$ cat src/rtl/mc_alu.sv
// -----------------------------------------------------------------------------
// mc_alu -- multi-cycle ALU with valid/ready handshakes on both sides.
//
// Single-cycle operations (logic, add/sub, set-less-than, shifts) are computed
// combinationally from the request and registered on the accept edge, so the
// result appears one cycle after accept. MUL uses a shift-add loop that
// consumes one multiplier bit per cycle for WIDTH cycles. The result is held
// until it is consumed, and a new request is taken only after that.
//
// Ports
//   clk        : single clock, all state updates on its rising edge
//   reset      : synchronous active-high reset, wins over every other event
//   in_valid   : request valid
//   in_ready   : block is idle and can accept a request (registered)
//   a, b       : operands (b[SHW-1:0] is the shift amount for shifts)
//   f          : 4-bit operation code
//   out_valid  : result valid (registered)
//   out_ready  : consumer takes the result
//   y          : registered result
//   zero       : registered flag, y == 0
//   carry      : registered adder carry-out (ADD/SUB only, else 0)
//   overflow   : registered signed overflow (ADD/SUB only, else 0)
// -----------------------------------------------------------------------------
module mc_alu #(
    parameter int WIDTH = 32,
    parameter int SHW   = $clog2(WIDTH)
) (
    input  logic             clk,
    input  logic             reset,
    input  logic             in_valid,
    output logic             in_ready,
    input  logic [WIDTH-1:0] a,
    input  logic [WIDTH-1:0] b,
    input  logic [3:0]       f,
    output logic             out_valid,
    input  logic             out_ready,
    output logic [WIDTH-1:0] y,
    output logic             zero,
    output logic             carry,
    output logic             overflow
);

    localparam int CW = $clog2(WIDTH);

    localparam logic [3:0] OP_AND  = 4'b0000;
    localparam logic [3:0] OP_OR   = 4'b0001;
    localparam logic [3:0] OP_ADD  = 4'b0010;
    localparam logic [3:0] OP_SLT  = 4'b0011;
    localparam logic [3:0] OP_ANDN = 4'b0100;
    localparam logic [3:0] OP_ORN  = 4'b0101;
    localparam logic [3:0] OP_SUB  = 4'b0110;
    localparam logic [3:0] OP_SLT2 = 4'b0111;
    localparam logic [3:0] OP_SLL  = 4'b1000;
    localparam logic [3:0] OP_SRL  = 4'b1001;
    localparam logic [3:0] OP_SRA  = 4'b1010;
    localparam logic [3:0] OP_SLTU = 4'b1011;
    localparam logic [3:0] OP_MUL  = 4'b1100;

    typedef enum logic [1:0] {
        S_IDLE,
        S_MUL,
        S_DONE
    } state_e;

    state_e            state_q;
    logic              in_ready_q;
    logic              out_valid_q;
    logic [WIDTH-1:0]  y_q;
    logic              zero_q;
    logic              carry_q;
    logic              ovf_q;
    logic [CW-1:0]     cnt_q;

    // Multiplier datapath: shifted multiplicand, shifted multiplier, partial sum.
    logic [WIDTH-1:0]  mul_a_q;
    logic [WIDTH-1:0]  mul_b_q;
    logic [WIDTH-1:0]  acc_q;
    logic [WIDTH-1:0]  acc_d;

    // Single-cycle ALU results, valid while a request is presented.
    logic              adder_inv;
    logic [WIDTH-1:0]  b_x;
    logic [WIDTH:0]    sum_ext;
    logic              add_cout;
    logic              add_ovf;
    logic              slt_bit;
    logic [SHW-1:0]    shamt;
    logic [WIDTH-1:0]  y_d;
    logic              carry_d;
    logic              ovf_d;

    logic              accept;

    assign accept = in_valid & in_ready_q;

    // -------------------------------------------------------------------------
    // Shared adder and single-cycle operation select
    // -------------------------------------------------------------------------
    always_comb begin
        // NOTE: every output of this block gets a default first, so no path
        // through the case below can leave a signal unassigned and infer a latch.
        y_d     = '0;
        carry_d = 1'b0;
        ovf_d   = 1'b0;

        // All compare codes end in 11 and need a subtract; SUB has f[2] set.
        // The reserved 1111 also lands here, but its result is forced to 0.
        adder_inv = f[2] | (f[1:0] == 2'b11);
        b_x       = b ^ {WIDTH{adder_inv}};
        sum_ext   = {1'b0, a} + {1'b0, b_x} + {{WIDTH{1'b0}}, adder_inv};
        add_cout  = sum_ext[WIDTH];
        // Carry into the MSB is recovered from the MSB sum bit.
        add_ovf   = (a[WIDTH-1] ^ b_x[WIDTH-1] ^ sum_ext[WIDTH-1]) ^ add_cout;
        slt_bit   = sum_ext[WIDTH-1] ^ add_ovf;
        shamt     = b[SHW-1:0];

        case (f)
            OP_AND:  y_d = a & b;
            OP_OR:   y_d = a | b;
            OP_ADD,
            OP_SUB: begin
                y_d     = sum_ext[WIDTH-1:0];
                carry_d = add_cout;
                ovf_d   = add_ovf;
            end
            OP_SLT,
            OP_SLT2: y_d = {{(WIDTH-1){1'b0}}, slt_bit};
            OP_ANDN: y_d = a & ~b;
            OP_ORN:  y_d = a | ~b;
            OP_SLL:  y_d = a << shamt;
            OP_SRL:  y_d = a >> shamt;
            OP_SRA:  y_d = $unsigned($signed(a) >>> shamt);
            // A borrow shows up as a missing carry out of a + ~b + 1.
            OP_SLTU: y_d = {{(WIDTH-1){1'b0}}, ~add_cout};
            default: y_d = '0;
        endcase
    end

    // One shift-add step: add the shifted multiplicand when the current
    // multiplier LSB is set. Bits beyond WIDTH fall off, leaving the low product.
    always_comb begin
        acc_d = acc_q;
        if (mul_b_q[0]) begin
            acc_d = acc_q + mul_a_q;
        end
    end

    // -------------------------------------------------------------------------
    // Multiplier datapath registers
    // -------------------------------------------------------------------------
    // NOTE: these registers carry no reset; they are always loaded on accept
    // before they are read, and the FSM decides whether their value is used.
    always_ff @(posedge clk) begin
        if (accept) begin
            mul_a_q <= a;
            mul_b_q <= b;
            acc_q   <= '0;
        end else if (state_q == S_MUL) begin
            mul_a_q <= mul_a_q << 1;
            mul_b_q <= mul_b_q >> 1;
            acc_q   <= acc_d;
        end
    end

    // -------------------------------------------------------------------------
    // Control FSM with registered handshake and result outputs
    // -------------------------------------------------------------------------
    // The opcode need not be stored for MUL: being in S_MUL implies it.
    // NOTE: sequential state uses non-blocking assignments only, so every
    // register samples the pre-edge values regardless of statement order.
    always_ff @(posedge clk) begin
        if (reset) begin
            state_q     <= S_IDLE;
            in_ready_q  <= 1'b1;
            out_valid_q <= 1'b0;
            y_q         <= '0;
            zero_q      <= 1'b1;
            carry_q     <= 1'b0;
            ovf_q       <= 1'b0;
            cnt_q       <= '0;
        end else begin
            case (state_q)
                S_IDLE: begin
                    if (accept) begin
                        in_ready_q <= 1'b0;
                        if (f == OP_MUL) begin
                            state_q <= S_MUL;
                            cnt_q   <= '0;
                        end else begin
                            state_q     <= S_DONE;
                            out_valid_q <= 1'b1;
                            y_q         <= y_d;
                            zero_q      <= (y_d == '0);
                            carry_q     <= carry_d;
                            ovf_q       <= ovf_d;
                        end
                    end
                end
                S_MUL: begin
                    cnt_q <= cnt_q + 1'b1;
                    // The last of WIDTH iterations also writes the result.
                    if (cnt_q == CW'(WIDTH - 1)) begin
                        state_q     <= S_DONE;
                        out_valid_q <= 1'b1;
                        y_q         <= acc_d;
                        zero_q      <= (acc_d == '0);
                        carry_q     <= 1'b0;
                        ovf_q       <= 1'b0;
                    end
                end
                S_DONE: begin
                    // in_ready rises only on the cycle after the consume.
                    if (out_ready) begin
                        state_q     <= S_IDLE;
                        out_valid_q <= 1'b0;
                        in_ready_q  <= 1'b1;
                    end
                end
                default: begin
                    state_q     <= S_IDLE;
                    in_ready_q  <= 1'b1;
                    out_valid_q <= 1'b0;
                end
            endcase
        end
    end

    assign in_ready  = in_ready_q;
    assign out_valid = out_valid_q;
    assign y         = y_q;
    assign zero      = zero_q;
    assign carry     = carry_q;
    assign overflow  = ovf_q;

endmodule
$ cat config.mk
export PLATFORM = asap7
export DESIGN_NAME = mc_alu
export DESIGN_NICKNAME = d
export VERILOG_FILES = /design/src/rtl/mc_alu.sv
export SDC_FILE = /design/constraint.sdc
export NUM_CORES = 1
export LEC_CHECK = 0
export BUFFER_PORTS_ARGS = -buffer_cell BUFx2_ASAP7_75t_R
export CAP_MARGIN = 25
export CORE_UTILIZATION = 40
export CORNER = TC
export DETAILED_ROUTE_END_ITERATION = 6
export GPL_TIMING_DRIVEN = 0
export SLEW_MARGIN = 30
export SYNTH_ARGS = -nofsm -noshare
export SYNTH_HDL_FRONTEND = slang
export SYNTH_SLANG_ARGS = --single-unit
$ cat constraint.sdc
# times in ps, capacitances in fF
create_clock -name clk -period 790 [get_ports clk]
set_clock_uncertainty 15 [all_clocks]
set_input_delay 79 -clock clk [delete_from_list [all_inputs] [get_ports clk]]
set_output_delay 79 -clock clk [all_outputs]
set_load 1 [all_outputs]
# [Word-level counts from Yosys, hierarchy flattened]
# Index checks and enable logic that the tools add are counted.
[totals] register_bits=140 in_bits=72 output_inout_bits=37 elab_cells=105
[classes] add_sub_neg=4 n_eq_ne=21 n_shift=3 n_mux=39 bitwise=14 reduce_logical=13
[op_table] operator="$pmux 32 s10" n=1
[op_table] operator="$mux 32" n=8
[op_table] operator="$and 32x32->32" n=2
[op_table] operator="$logic_not 32->1" n=2
[op_table] operator="$or 32x32->32" n=2
[op_table] operator="$pmux 32 s2" n=1
[op_table] operator="$add 32x32->33" n=1
[op_table] operator="$add 33x1->33" n=1
[op_table] operator="$add 32x32->32" n=1
[op_table] operator="$not 32->32" n=1
[op_table] operator="$shl 32x5->32" n=1
[op_table] operator="$shr 32x5->32" n=1
[op_table] operator="$sshr 32x5->32" n=1
[op_table] operator="$xor 32x32->32" n=1
[op_table] operator="$eq 4x4->1 const B" n=5
[op_table] operator="$eq 4x3->1 const B" n=4
[op_table] operator="$mux 1" n=16
[op_table] operator="$mux 5" n=2
[op_table] operator="$pmux 5 s2" n=1
[op_table] operator="$reduce_and 3->1" n=3
[op_table] operator="$eq 4x2->1 const B" n=2
[op_table] operator="$mux 2" n=4
[op_table] operator="$ne 2x2->1 const B" n=4
[op_table] operator="$reduce_and 4->1" n=2
[op_table] operator="other kinds (17)" n=27

# [Logic depth before layout (Yosys ltp)]
# Gate-level depths: netlist (run 1).
[depth] depth_word=13 mapped_depth=18 mapped_depth_nobuf=18

# [Worst setup path after synthesis (run 1)]
# No wires, ideal clock.
[synth_path] path_kind="reg2reg" startpoint="reg mul_a_q[0]" endpoint="reg zero_q (netlist: zero)" setup_ps=19.8 t_arrival_ps=575.8 t_required_ps=755.2 setup_slack_ps=179.5 stages_incl_launch_ff=19 path_buffers=0 synth_period_minus_slack_ps=610.5 cell_sequence="DFFHQNx1 -> NOR2x1 -> FAx1 -> INVx1 -> FAx1 -> MAJx2 -> MAJx2 -> OR3x1 -> AO21x1 -> AO21x1 -> OA211x2 -> XNOR2x2 -> AND2x2 -> XNOR2x2 -> OR3x1 -> OR5x1 -> OR5x1 -> NOR2x1 -> OA31x2"
[synth_via] elab_chain_cells=5
[synth_rtl] element="start, declared" line="75" text="logic [WIDTH-1:0] mul_a_q;"
[synth_rtl] element="start signal, assigned" line="159" text="mul_a_q <= mul_a_q << 1;"
[synth_rtl] element="$add 32x32->32" line="144" text="acc_d = acc_q + mul_a_q;"
[synth_rtl] element="$mux 32" line="143" text="if (mul_b_q[0]) begin"
[synth_rtl] element="$logic_not 32->1" line="206" text="zero_q <= (acc_d == '0);"
[synth_rtl] element="$mux 1" line="202" text="if (cnt_q == CW'(WIDTH - 1)) begin"
[synth_rtl] element="$pmux 1 s2" line="182" text="case (state_q)"
[synth_rtl] element="end signal, assigned" line="193" text="zero_q <= (y_d == '0);"
[synth_rtl] element="end signal, assigned" line="206"
[synth_rtl] element="end, declared" line="69" text="logic zero_q;"
# No other way between the ends. The select of a mux whose other input is x is not followed.
# A chain may end at the register's enable or synchronous reset.

# [Worst setup path after layout (run 1)]
# Same ends and word-level chain as after synthesis.

==> metrics.md, run 1 <==
| Metric | Value |
|---|---|
| Run status | `completed` |
| Startpoint type of the worst setup path | `flip-flop` |
| Max Clk Rate | `1490 MHz` |
| Instance area after placement | `approximately 280 um^2` |
| Vias in the first global route | `20799` |
| Setup violators final | `0` |
| Number of sinks driven by the clock tree | `140` |
| Sequential-to-total area share from yosys stat | `between 10% and 20%` |
| Class of the most critical setup path | `flip-flop to flip-flop` |
| Combined area of all synthesized cells | `269 um^2` |
| Gate count of the mapped netlist | `2415` |
| Main synth FF type | `DFFHQNx1_ASAP7_75t_R` |
| Detailed-routed wire length on M4 | `roughly 1.5 mm` |
| Max-slew headroom | `between 50% and 60%` |
| Area delta synth->final | `7.38%` |
| Critical path required time | `~840 ps` |
| Vias | `24798` |
| Count of distinct cell types in the synthesized netlist | `45` |
| Arrival time at the worst endpoint | `724 ps` |
| Post-Syn Area per Cell | `0.112 um^2` |
| Capturing element type of the critical path | `flip-flop` |
| Instance count after placement with tap cells included | `2716` |
| Pin count of the biggest net entering global routing | `17` |
| Number of register bits inferred by synthesis | `140` |
| TritonCTS buffer count | `17` |
| Vertical die dimension | `28.0 um` |
| MaxCap Viol Count | `0` |
| IO buf count | `63` |
| Final critical-path required period | `672 ps` |
| Global-route wire length before repair | `13.4 mm` |
| Wire length reported by the detailed router | `9.74 mm` |
| Lkg Pwr | `~260 nW` |
| Share of final-layout standard cells stronger than drive strength 1 | `48.4%` |
| Insertion delay of the later-clocked pin in the worst-skew pair | `88 ps` |
| Final instance area | `289 um^2` |
| Post-synthesis async set-or-reset flop share | `0%` |
| Worst min path class | `input port to flip-flop` |
| Number of pins exceeding their max-slew limit in the final report | `0` |
| Final period util | `between 80% and 90%` |
| Residual DRC count | `0` |
| Diodes inserted | `0` |
| Die outline area | `781 um^2` |
| Detailed Place HPWL | `7.86 mm` |
| CORE AREA | `665 um^2` |
| Count of warnings emitted by yosys | `1` |
| Count of fill cells added during filler insertion | `3468` |
| Depth of the CTS H-tree | `4` |
| Number of resized instances in the post-cts repair step | `0` |
| ANT nets after route | `0` |
| Final std cells w/o fill | `2748` |
| Transition time at the pin with the least slew margin | `138 ps` |
| Setup repair after global routing missed its margin | `no` |
| CTS tree | `built` |
| Clock transition at the register clock pins on the worst setup and hold paths after CTS | `15 ps` |
| Top layer in use | `M6` |
| Post-CTS Repair Setup Buffers | `0` |
| Count of boundary I/O pins | `109` |
| Deepest clock path buffer count | `2` |
| Layout Nets | `2572` |
| Initial drt markers | `642` |
| Maximum fanout along the worst path | `4` |
| Iteration count of the initial detailed-routing pass | `4` |
| Syn nets | `roughly 2500` |
| R2r setup slk | `approximately 120 ps` |
| Gr usage total | `14.3%` |
| Hold bufs inserted after CTS | `0` |
| Average routed wire per standard cell | `roughly 3.5 um` |
| Final estimated routing congestion in global placement | `~0.73` |
| Hold Violations, Final | `0` |
| Starting Density | `40.5%` |
| Global-route congestion overflow total | `0` |
| Die width | `about 28 um` |
| Routed vias/inst | `9.02` |
| PwrDens | `3740 mW/mm^2` |
| Clock tree root driver cell | `BUFx8_ASAP7_75t_R` |
| Length of routed M3 wiring | `4.52 mm` |
| Sum of negative setup slack | `0 ps` |
| M2 wire length | `3.35 mm` |
| Worst voltage drop across the vdd grid | `0.00237 V` |
| Number of rows created at floorplan | `95` |
layout by cell type (no fill, tap or decap), types with 7 or more instances in the layout:
master / count
AND2x2_ASAP7_75t_R: 162
AND3x1_ASAP7_75t_R: 77
AND4x1_ASAP7_75t_R: 16
AO21x1_ASAP7_75t_R: 305
AO221x1_ASAP7_75t_R: 51
AO22x1_ASAP7_75t_R: 23
AO32x1_ASAP7_75t_R: 7
AOI211x1_ASAP7_75t_R: 10
AOI21x1_ASAP7_75t_R: 36
AOI22x1_ASAP7_75t_R: 14
BUFx16f_ASAP7_75t_R: 16
BUFx2_ASAP7_75t_R: 269
DFFHQNx1_ASAP7_75t_R: 140
INVx1_ASAP7_75t_R: 198
MAJx2_ASAP7_75t_R: 32
NAND2x1_ASAP7_75t_R: 132
NOR2x1_ASAP7_75t_R: 98
OA211x2_ASAP7_75t_R: 188
OA21x2_ASAP7_75t_R: 171
OA222x2_ASAP7_75t_R: 7
OA22x2_ASAP7_75t_R: 22
OAI21x1_ASAP7_75t_R: 29
OAI22x1_ASAP7_75t_R: 12
OR2x2_ASAP7_75t_R: 82
OR3x1_ASAP7_75t_R: 83
OR4x1_ASAP7_75t_R: 26
OR5x1_ASAP7_75t_R: 8
XNOR2x1_ASAP7_75t_R: 13
XNOR2x2_ASAP7_75t_R: 150
XOR2x2_ASAP7_75t_R: 77
per-layer routing:
metal,GRT usage (%),vias to the layer above
M7,0,-
M6,0,0
M5,3.49,10
M4,5.69,305
M3,28.2,2323
M2,32.2,13532
M1,-,8628
stage by stage:
step / setup WS [ps] / utilization, % / power (W) / hold WS, ps
after floorplan: 179 / - / 0.000676 / 41.4
after global placement: 65.5 / 42.3 / 0.000757 / 44.2
after detailed placement: 67.4 / 42.3 / 0.000759 / 44.8
after CTS: 121 / 43.5 / 0.00107 / 13.1
after global routing: 104 / 43.5 / 0.00110 / 18.4
final: 118 / 43.5 / 0.00108 / 15.2
cells by family after synthesis:
| logic type | count (synthesis) | synth area share (%) |
|---|---|---|
| AO/OA/AOI/OAI | 891 | 36.4 |
| XOR/XNOR | 241 | 14.4 |
| adder cells (fa/ha/maj) | 35 | 1.79 |
| buffers and inverters | 414 | 9.17 |
| flip-flops | 140 | 15.1 |
| AND/OR/NAND/NOR | 694 | 23.1 |
Yosys cell counts, types with 4 or more instances:
cell                  number  share of area [%]
AO22x1_ASAP7_75t_R        23                1.1
DFFHQNx1_ASAP7_75t_R     140                 15
AOI22x1_ASAP7_75t_R       14               0.76
AOI221x1_ASAP7_75t_R       4               0.30
XNOR2x1_ASAP7_75t_R       13               0.84
OR4x1_ASAP7_75t_R         26               0.98
OR2x2_ASAP7_75t_R         82                2.7
XNOR2x2_ASAP7_75t_R      150                8.9
BUFx2_ASAP7_75t_R        206                5.6
AOI211x1_ASAP7_75t_R      10               0.65
MAJx2_ASAP7_75t_R         32                1.6
AND3x1_ASAP7_75t_R        77                2.5
OR5x1_ASAP7_75t_R          8               0.35
OA211x2_ASAP7_75t_R      188                8.1
OA33x2_ASAP7_75t_R         4               0.22
BUFx3_ASAP7_75t_R          6               0.19
AO32x1_ASAP7_75t_R         7               0.30
AO221x1_ASAP7_75t_R       51                2.8
OAI21x1_ASAP7_75t_R       29                1.3
OA22x2_ASAP7_75t_R        22                1.2
OR3x1_ASAP7_75t_R         83                2.7
XOR2x2_ASAP7_75t_R        77                4.6
AND2x2_ASAP7_75t_R       162                5.3
NAND2x1_ASAP7_75t_R      132                4.3
OA222x2_ASAP7_75t_R        7               0.45
NOR2x1_ASAP7_75t_R        98                3.2
OA21x2_ASAP7_75t_R       171                6.5
OAI22x1_ASAP7_75t_R       12               0.65
AND4x1_ASAP7_75t_R        16               0.61
AOI21x1_ASAP7_75t_R       36                1.6
INVx1_ASAP7_75t_R        198                3.2
AO21x1_ASAP7_75t_R       305                9.9
NAND3x1_ASAP7_75t_R        5               0.30
final timing paths:
| path | startpoint | endpoint | depth (start not counted) |
|---|---|---|---|
| setup / recovery | mul_a_q[0]$_SDFFCE_PN0P_ | zero$_SDFFE_PP1P_ | 18 |
| hold / removal | b[17] | mul_b_q[17]$_DFFE_PP_ | 2 |
| setup reg to reg | mul_a_q[0]$_SDFFCE_PN0P_ | zero$_SDFFE_PP1P_ | 18 |
| hold reg to reg | y[0]$_SDFFE_PP0P_ | y[0]$_SDFFE_PP0P_ | 1 |
power by group:
part | total [W] | internal, W | switching [W]
sequential | 0.000262 | 0.000245 | 0.0000178
clock | 0.000318 | 0.000213 | 0.000105
combinational | 0.000500 | 0.000246 | 0.000254
total | 0.00108 | 0.000704 | 0.000377
area by class of cell:
cell class	count	area [um^2]	area share (%)
inverter	199	8.72	3.01
clock buffer	25	7.70	2.66
multi-input combinational	1861	204	70.5
sequential	140	40.8	14.1
buffer	215	16.0	5.52
timing repair buffer	63	4.59	1.59
clock inverter	7	0.656	0.227
tap	238	6.94	2.40
sequential cells by signal (all words and copies together) (netlist names):
| signal | cells |
|---|---|
| overflow | 1 |
| state_q | 2 |
| in_ready | 1 |
| y | 32 |
| cnt_q | 5 |
| zero | 1 |
| carry | 1 |
| mul_a_q | 32 |
| acc_q | 32 |
| mul_b_q | 32 |
| out_valid | 1 |
critical path, cell delays in order, from the launching register on:
cell and delay, ps:
DFFHQNx1_ASAP7_75t_R 67, NOR2x1_ASAP7_75t_R 22, FAx1_ASAP7_75t_R 30, INVx1_ASAP7_75t_R 23, FAx1_ASAP7_75t_R 30, MAJx2_ASAP7_75t_R 37
MAJx2_ASAP7_75t_R 33, OR3x1_ASAP7_75t_R 35, AO21x1_ASAP7_75t_R 32, AO21x1_ASAP7_75t_R 28, OA211x2_ASAP7_75t_R 33, XNOR2x2_ASAP7_75t_R 30
AND2x2_ASAP7_75t_R 20, XNOR2x2_ASAP7_75t_R 37, OR3x1_ASAP7_75t_R 31, OR5x1_ASAP7_75t_R 50, OR5x1_ASAP7_75t_R 48, NOR2x1_ASAP7_75t_R 21
OA31x2_ASAP7_75t_R 32
No activity file was read; power rests on OpenSTA's default activity.
==> run 2, diff against run 1 <==
--- a/config.mk
+++ b/config.mk
@@ -11,6 +11,7 @@
 export CORNER = TC
 export DETAILED_ROUTE_END_ITERATION = 6
 export GPL_TIMING_DRIVEN = 0
+export REMOVE_ABC_BUFFERS = 1
 export SLEW_MARGIN = 30
 export SYNTH_ARGS = -nofsm -noshare
 export SYNTH_HDL_FRONTEND = slang
==> metrics.md, run 2 (same netlist as run 1, synthesis figures left out) <==
| Metric | Value |
|---|---|
| Instance count after placement with tap cells included | `between 2000 and 3000` |
| Leading cell types in the layout, fill and taps excluded | `AO21x1_ASAP7_75t_R (304), INVx1_ASAP7_75t_R (194), OA211x2_ASAP7_75t_R (188), OA21x2_ASAP7_75t_R (171), AND2x2_ASAP7_75t_R (162)` |
| Delay contributed by the slowest stage of the critical path | `83 ps` |
| Cell seen most often among critical-path stages | `BUFx12f_ASAP7_75t_R` |
| Vertical die dimension | `approximately 28 um` |
| Most common library cell in the layout ignoring fill and taps | `AO21x1_ASAP7_75t_R` |
| Switching portion of total power | `between 30% and 40%` |
| Kind of cell adding the most delay to the critical path | `simple AND/OR/NAND/NOR gates` |
| TritonCTS buffer count | `17` |
| Worst min path class | `input port to flip-flop` |
| RR Startpoint | `state_q[0]$_SDFFE_PP0P_` |
| Depth of the CTS H-tree | `4` |
| Area delta synth->final | `7.41%` |
| Routed vias/inst | `between 8 and 9` |
| Residual DRC count | `0` |
| Number of pins exceeding their max-slew limit in the final report | `0` |
| Hold Violations, Final | `0` |
| Gr usage total | `between 10% and 20%` |
| Final std cells w/o fill | `2641` |
| Global-route wire length before repair | `about 11 mm` |
| MaxCap Viol Count | `0` |
| Number of sinks driven by the clock tree | `140` |
| Global-route congestion overflow total | `0` |
| Net switching power | `around 0.00036 W` |
| Max-slew headroom | `32.7%` |
| Max Clk Rate | `1420 MHz` |
| Insertion delay of the later-clocked pin in the worst-skew pair | `87 ps` |
| Final estimated routing congestion in global placement | `0.660` |
| Power Internal | `0.000704 W` |
| Worst path slowest cell | `DFFHQNx1_ASAP7_75t_R` |
| Minimum setup slack after placement | `about 8.7 ps` |
| Capturing element type of the critical path | `flip-flop` |
| Number of resized instances in the post-cts repair step | `0` |
| Wire length reported by the detailed router | `between 7 and 8 mm` |
| CTS tree | `built` |
| Transition time at the pin with the least slew margin | `215 ps` |
| Buffers & Inverters on Critical Path | `5` |
| Class of the most critical setup path | `flip-flop to flip-flop` |
| PwrDens | `3680 mW/mm^2` |
| Number of rows created at floorplan | `95` |
| Startpoint type of the worst setup path | `flip-flop` |
| M2 wire length | `~2.9 mm` |
| Critical path required time | `roughly 840 ps` |
| Run status | `completed` |
| Detailed Place HPWL | `6.15 mm` |
| Lkg Pwr | `265 nW` |
| Count of boundary I/O pins | `109` |
| Starting Density | `40.5%` |
| Start point of the worst min-delay path | `b[5]` |
| Hold bufs inserted after CTS | `0` |
| Combinational share of power | `45.1%` |
| Layout Nets | `around 2500` |
| Critical Path Source | `state_q[0]$_SDFFE_PP0P_` |
| Critical path cell sequence | `INVx2 > BUFx12f > AND2x2 > BUFx12f > BUFx12f > BUFx12f > AOI221x1 > OA21x2 > OA211x2 > OA211x2 > AND4x1 > AND3x1 > AND5x1 > AND4x1 > AND4x1 > AND5x1 > OA31x2` |
| Iteration count of the initial detailed-routing pass | `4` |
| Deepest clock path buffer count | `2` |
| Maximum fanout along the worst path | `21` |
| Hold slack | `9.82 ps` |
| Setup repair after global routing missed its margin | `no` |
| Final period util | `89.4%` |
| Arrival time at the worst endpoint | `757 ps` |
| Clock tree root driver cell | `BUFx8_ASAP7_75t_R` |
| Worst voltage drop across the vdd grid | `0.00173 V` |
| Clock transition at the register clock pins on the worst setup and hold paths after CTS | `about 17 ps` |
| Portion of total power attributed to sequential cells | `25.0%` |
| IO buf count | `~110` |
| Pin count of the biggest net entering global routing | `68` |
| Post-CTS Repair Setup Buffers | `0` |
| Die width | `28.0 um` |
| Power share of the clock group | `30.0%` |
| Vias in the first global route | `approximately 20000` |
| CORE AREA | `665 um^2` |
| Detailed-routed wire length on M4 | `837 um` |
| Share of final-layout standard cells stronger than drive strength 1 | `46.4%` |
| Final WS setup | `84.0 ps` |
| ANT nets after route | `0` |
| Setup violators final | `0` |
| Initial drt markers | `597` |
| Length of routed M3 wiring | `approximately 3.7 mm` |
| Average routed wire per standard cell | `2.91 um` |
| Die outline area | `a little under 800 um^2` |
| Vias | `22690` |
| Diodes inserted | `0` |
| Final critical-path required period | `~710 ps` |
==> run 2: final timing paths <==
kind / endpoint / slack, ps / depth (start not counted)
hold / removal: mul_b_q[5]$_DFFE_PP_ / 10 / 2
setup / recovery: zero$_SDFFE_PP1P_ / 84 / 17
setup reg to reg: zero$_SDFFE_PP1P_ / 84 / 17
hold reg to reg: mul_b_q[31]$_SDFFCE_PN0P_ / 51 / 2
==> run 2: area by class of cell <==
type,instances,area (um^2)
sequential,140,40.9
clock inverter,9,1.37
multi-input combinational,1861,204
fill,3390,375
clock buffer,23,7.38
inverter,199,8.78
timing repair buffer,171,20.2
tap,238,6.94
==> run 2: metrics by stage <==
| stage | area [um^2] | total power (W) | setup TNS [ps] | utilization (%) |
|---|---|---|---|---|
| 3_5_place_dp | 280 | 0.000746 | 0 | 42.1 |
| 3_3_place_gp | 268 | 0.000730 | -5861 | 40.4 |
| 5_1_grt | 289 | 0.00109 | 0 | 43.5 |
| 2_1_floorplan | 254 | 0.000642 | -10.2 | - |
| 4_1_cts | 289 | 0.00106 | 0 | 43.4 |
| 6_report | 289 | 0.00107 | 0 | 43.5 |
==> run 2: metal layers <==
layer | vias to the layer above | global-route usage [%] | part of all wire, %
M7 | - | 0 | 0
M6 | 0 | 0 | 0.026
M5 | 6 | 2.27 | 2.8
M4 | 154 | 2.49 | 11
M3 | 1487 | 22.9 | 48
M2 | 12633 | 27.1 | 38
M1 | 8410 | - | -
==> run 2: power by group through the flow <==
stage | clock [W] | sequential (W) | combinational, W
after floorplan | 0 | 0.000270 | 0.000372
after detailed placement | 0 | 0.000272 | 0.000474
after CTS | 0.000321 | 0.000266 | 0.000476
final | 0.000319 | 0.000266 | 0.000481
after global routing | 0.000329 | 0.000267 | 0.000498
after global placement | 0 | 0.000274 | 0.000456
==> run 3, diff against run 2 <==
==> constraint.sdc (replaced) <==
# times in ps, capacitances in fF
create_clock -name clk -period 610 [get_ports clk]
set_clock_uncertainty 15 [all_clocks]
set_input_delay 61 -clock clk [delete_from_list [all_inputs] [get_ports clk]]
set_output_delay 61 -clock clk [all_outputs]
set_load 1 [all_outputs]
==> metrics.md, run 3 (same netlist as run 1, synthesis figures left out) <==
| Metric | Value |
|---|---|
| Run status | `finished, violations left` |
| Failing checks | `negative setup slack` |
| Max-slew headroom | `30.7%` |
| Kind of cell adding the most delay to the critical path | `compound AO/OA/AOI/OAI gates` |
| IO buf count | `between 100 and 150` |
| Residual DRC count | `0` |
| Detailed-routed wire length on M4 | `slightly above 800 um` |
| CORE AREA | `between 600 and 700 um^2` |
| Delay contributed by the slowest stage of the critical path | `roughly 47 ps` |
| Transition time at the pin with the least slew margin | `222 ps` |
| Critical path cell sequence | `BUFx4f > BUFx12f > AOI21x1 > BUFx6f > BUFx6f > BUFx6f > BUFx6f > XNOR2x2 > XNOR2x1 > OA211x2 > AOI211x1 > OA211x2 > OA211x2 > XNOR2x1 > OA211x2 > AND2x2 > AND5x2 > AND4x1 > AND5x1 > OA31x2` |
| Global-route congestion overflow total | `0` |
| Number of rows created at floorplan | `95` |
| MaxCap Viol Count | `0` |
| Starting Density | `40.5%` |
| Average routed wire per standard cell | `2.89 um` |
| Area delta synth->final | `8.79%` |
| Class of the most critical setup path | `input port to flip-flop` |
| Buffers & Inverters on Critical Path | `6` |
| Most common library cell in the layout ignoring fill and taps | `AO21x1_ASAP7_75t_R` |
| Routed vias/inst | `8.51` |
| Length of routed M3 wiring | `3.77 mm` |
| Pin count of the biggest net entering global routing | `68` |
| Vias | `roughly 23000` |
| Leading cell types in the layout, fill and taps excluded | `AO21x1_ASAP7_75t_R (303), INVx1_ASAP7_75t_R (193), OA211x2_ASAP7_75t_R (188), OA21x2_ASAP7_75t_R (171), AND2x2_ASAP7_75t_R (160)` |
| Deepest clock path buffer count | `2` |
| Number of cells on the worst reg-to-reg path | `17` |
| Capturing element type of the critical path | `flip-flop` |
| Lkg Pwr | `270 nW` |
| Setup repair after global routing missed its margin | `yes` |
| Worst voltage drop across the vdd grid | `0.00224 V` |
| Vertical die dimension | `28.0 um` |
| Max Clk Rate | `1570 MHz` |
| Clock transition at the register clock pins on the worst setup and hold paths after CTS | `about 16 ps` |
| Insertion delay of the later-clocked pin in the worst-skew pair | `87 ps` |
| Worst min path class | `input port to flip-flop` |
| Sum of negative setup slack | `-27.3 ps` |
| Clock tree root driver cell | `BUFx8_ASAP7_75t_R` |
| Hold Violations, Final | `0` |
| Instance area after placement | `280 um^2` |
| Final WS setup | `-27.3 ps` |
| Final instance area | `293 um^2` |
| Initial drt markers | `620` |
| Depth of the CTS H-tree | `4` |
| Startpoint type of the worst setup path | `input port` |
| Diodes inserted | `0` |
| Final estimated routing congestion in global placement | `about 0.66` |
| Iteration count of the initial detailed-routing pass | `4` |
| M2 wire length | `slightly below 3 mm` |
| ANT nets after route | `0` |
| Die outline area | `781 um^2` |
| Number of pins exceeding their max-slew limit in the final report | `0` |
| Count of boundary I/O pins | `109` |
| Arrival time at the worst endpoint | `between 600 and 700 ps` |
| Top layer in use | `M6` |
| PwrDens | `4740 mW/mm^2` |
| Critical path required time | `658 ps` |
| Cells on Worst Hold Path | `2` |
| Setup violators final | `1` |
| TritonCTS buffer count | `17` |
| Vias in the first global route | `approximately 20000` |
| Gr usage total | `11.4%` |
| Share of final-layout standard cells stronger than drive strength 1 | `47.5%` |
| Count of cell instances traversed by the critical path | `20` |
| Hold slack | `about 2.3 ps` |
| Final critical-path required period | `637 ps` |
| Number of sinks driven by the clock tree | `140` |
| Maximum fanout along the worst path | `12` |
| Final period util | `104%` |
| CTS tree | `built` |
| Worst path slowest cell | `OA211x2_ASAP7_75t_R` |
| Wire length reported by the detailed router | `7.74 mm` |
| Detailed Place HPWL | `~6.2 mm` |
| Global-route wire length before repair | `11.3 mm` |
| Die width | `28.0 um` |
| Layout Nets | `2507` |
| Count of fill cells added during filler insertion | `between 3000 and 4000` |
run 3: layout make-up:
| cell class | count | area, um^2 | share of cell area, % |
|---|---|---|---|
| Multi-Input combinational cell | 1861 | 204 | 69.6 |
| Sequential cell | 140 | 40.9 | 13.9 |
| Timing Repair Buffer | 213 | 23.6 | 8.06 |
| Inverter | 199 | 8.84 | 3.01 |
| Clock buffer | 23 | 7.38 | 2.52 |
| Tap cell | 238 | 6.94 | 2.37 |
| Clock inverter | 9 | 1.37 | 0.467 |
run 3: through the flow:
stage	total power, W	setup slack [ps]	utilization (%)	instances
after floorplan	0.000832	-172	-	2200
after global placement	0.000945	-469	40.4	2546
after detailed placement	0.000966	-153	42.1	2605
after CTS	0.00138	-29.0	43.8	2666
after global routing	0.00143	-34.4	44.1	2683
final	0.00139	-27.3	44.1	2683
run 3: path summary, 6_finish.rpt:
kind                      startpoint                    end  slack [ps]
max reg2reg  state_q[0]$_SDFFE_PP0P_      zero$_SDFFE_PP1P_         -24
min reg2reg        y[0]$_SDFFE_PP0P_      y[0]$_SDFFE_PP0P_          50
min                            b[27]  mul_b_q[27]$_DFFE_PP_           2
max                             f[2]      zero$_SDFFE_PP1P_         -27
run 3: what timing repair did:
action,4_1_cts,5_1_grt
hold buffers,20,6
gates resized for setup,8,6
hold endpoints to repair,20,6
cloned,1,1
pin swaps,16,15
endpoints found under the setup margin,5,4
setup buffers,8,6
run 3: power breakdown:
group | total [W] | internal, W | switching (W)
clock | 0.000413 | 0.000270 | 0.000143
combinational | 0.000632 | 0.000332 | 0.000300
sequential | 0.000344 | 0.000317 | 0.0000276
run 3: metal layers:
metal	global-route usage, %	vias up
M1	-	8496
M2	27.3	12685
M3	23.1	1478
M4	2.46	157
M5	2.27	4
M6	0	0
M7	0	-
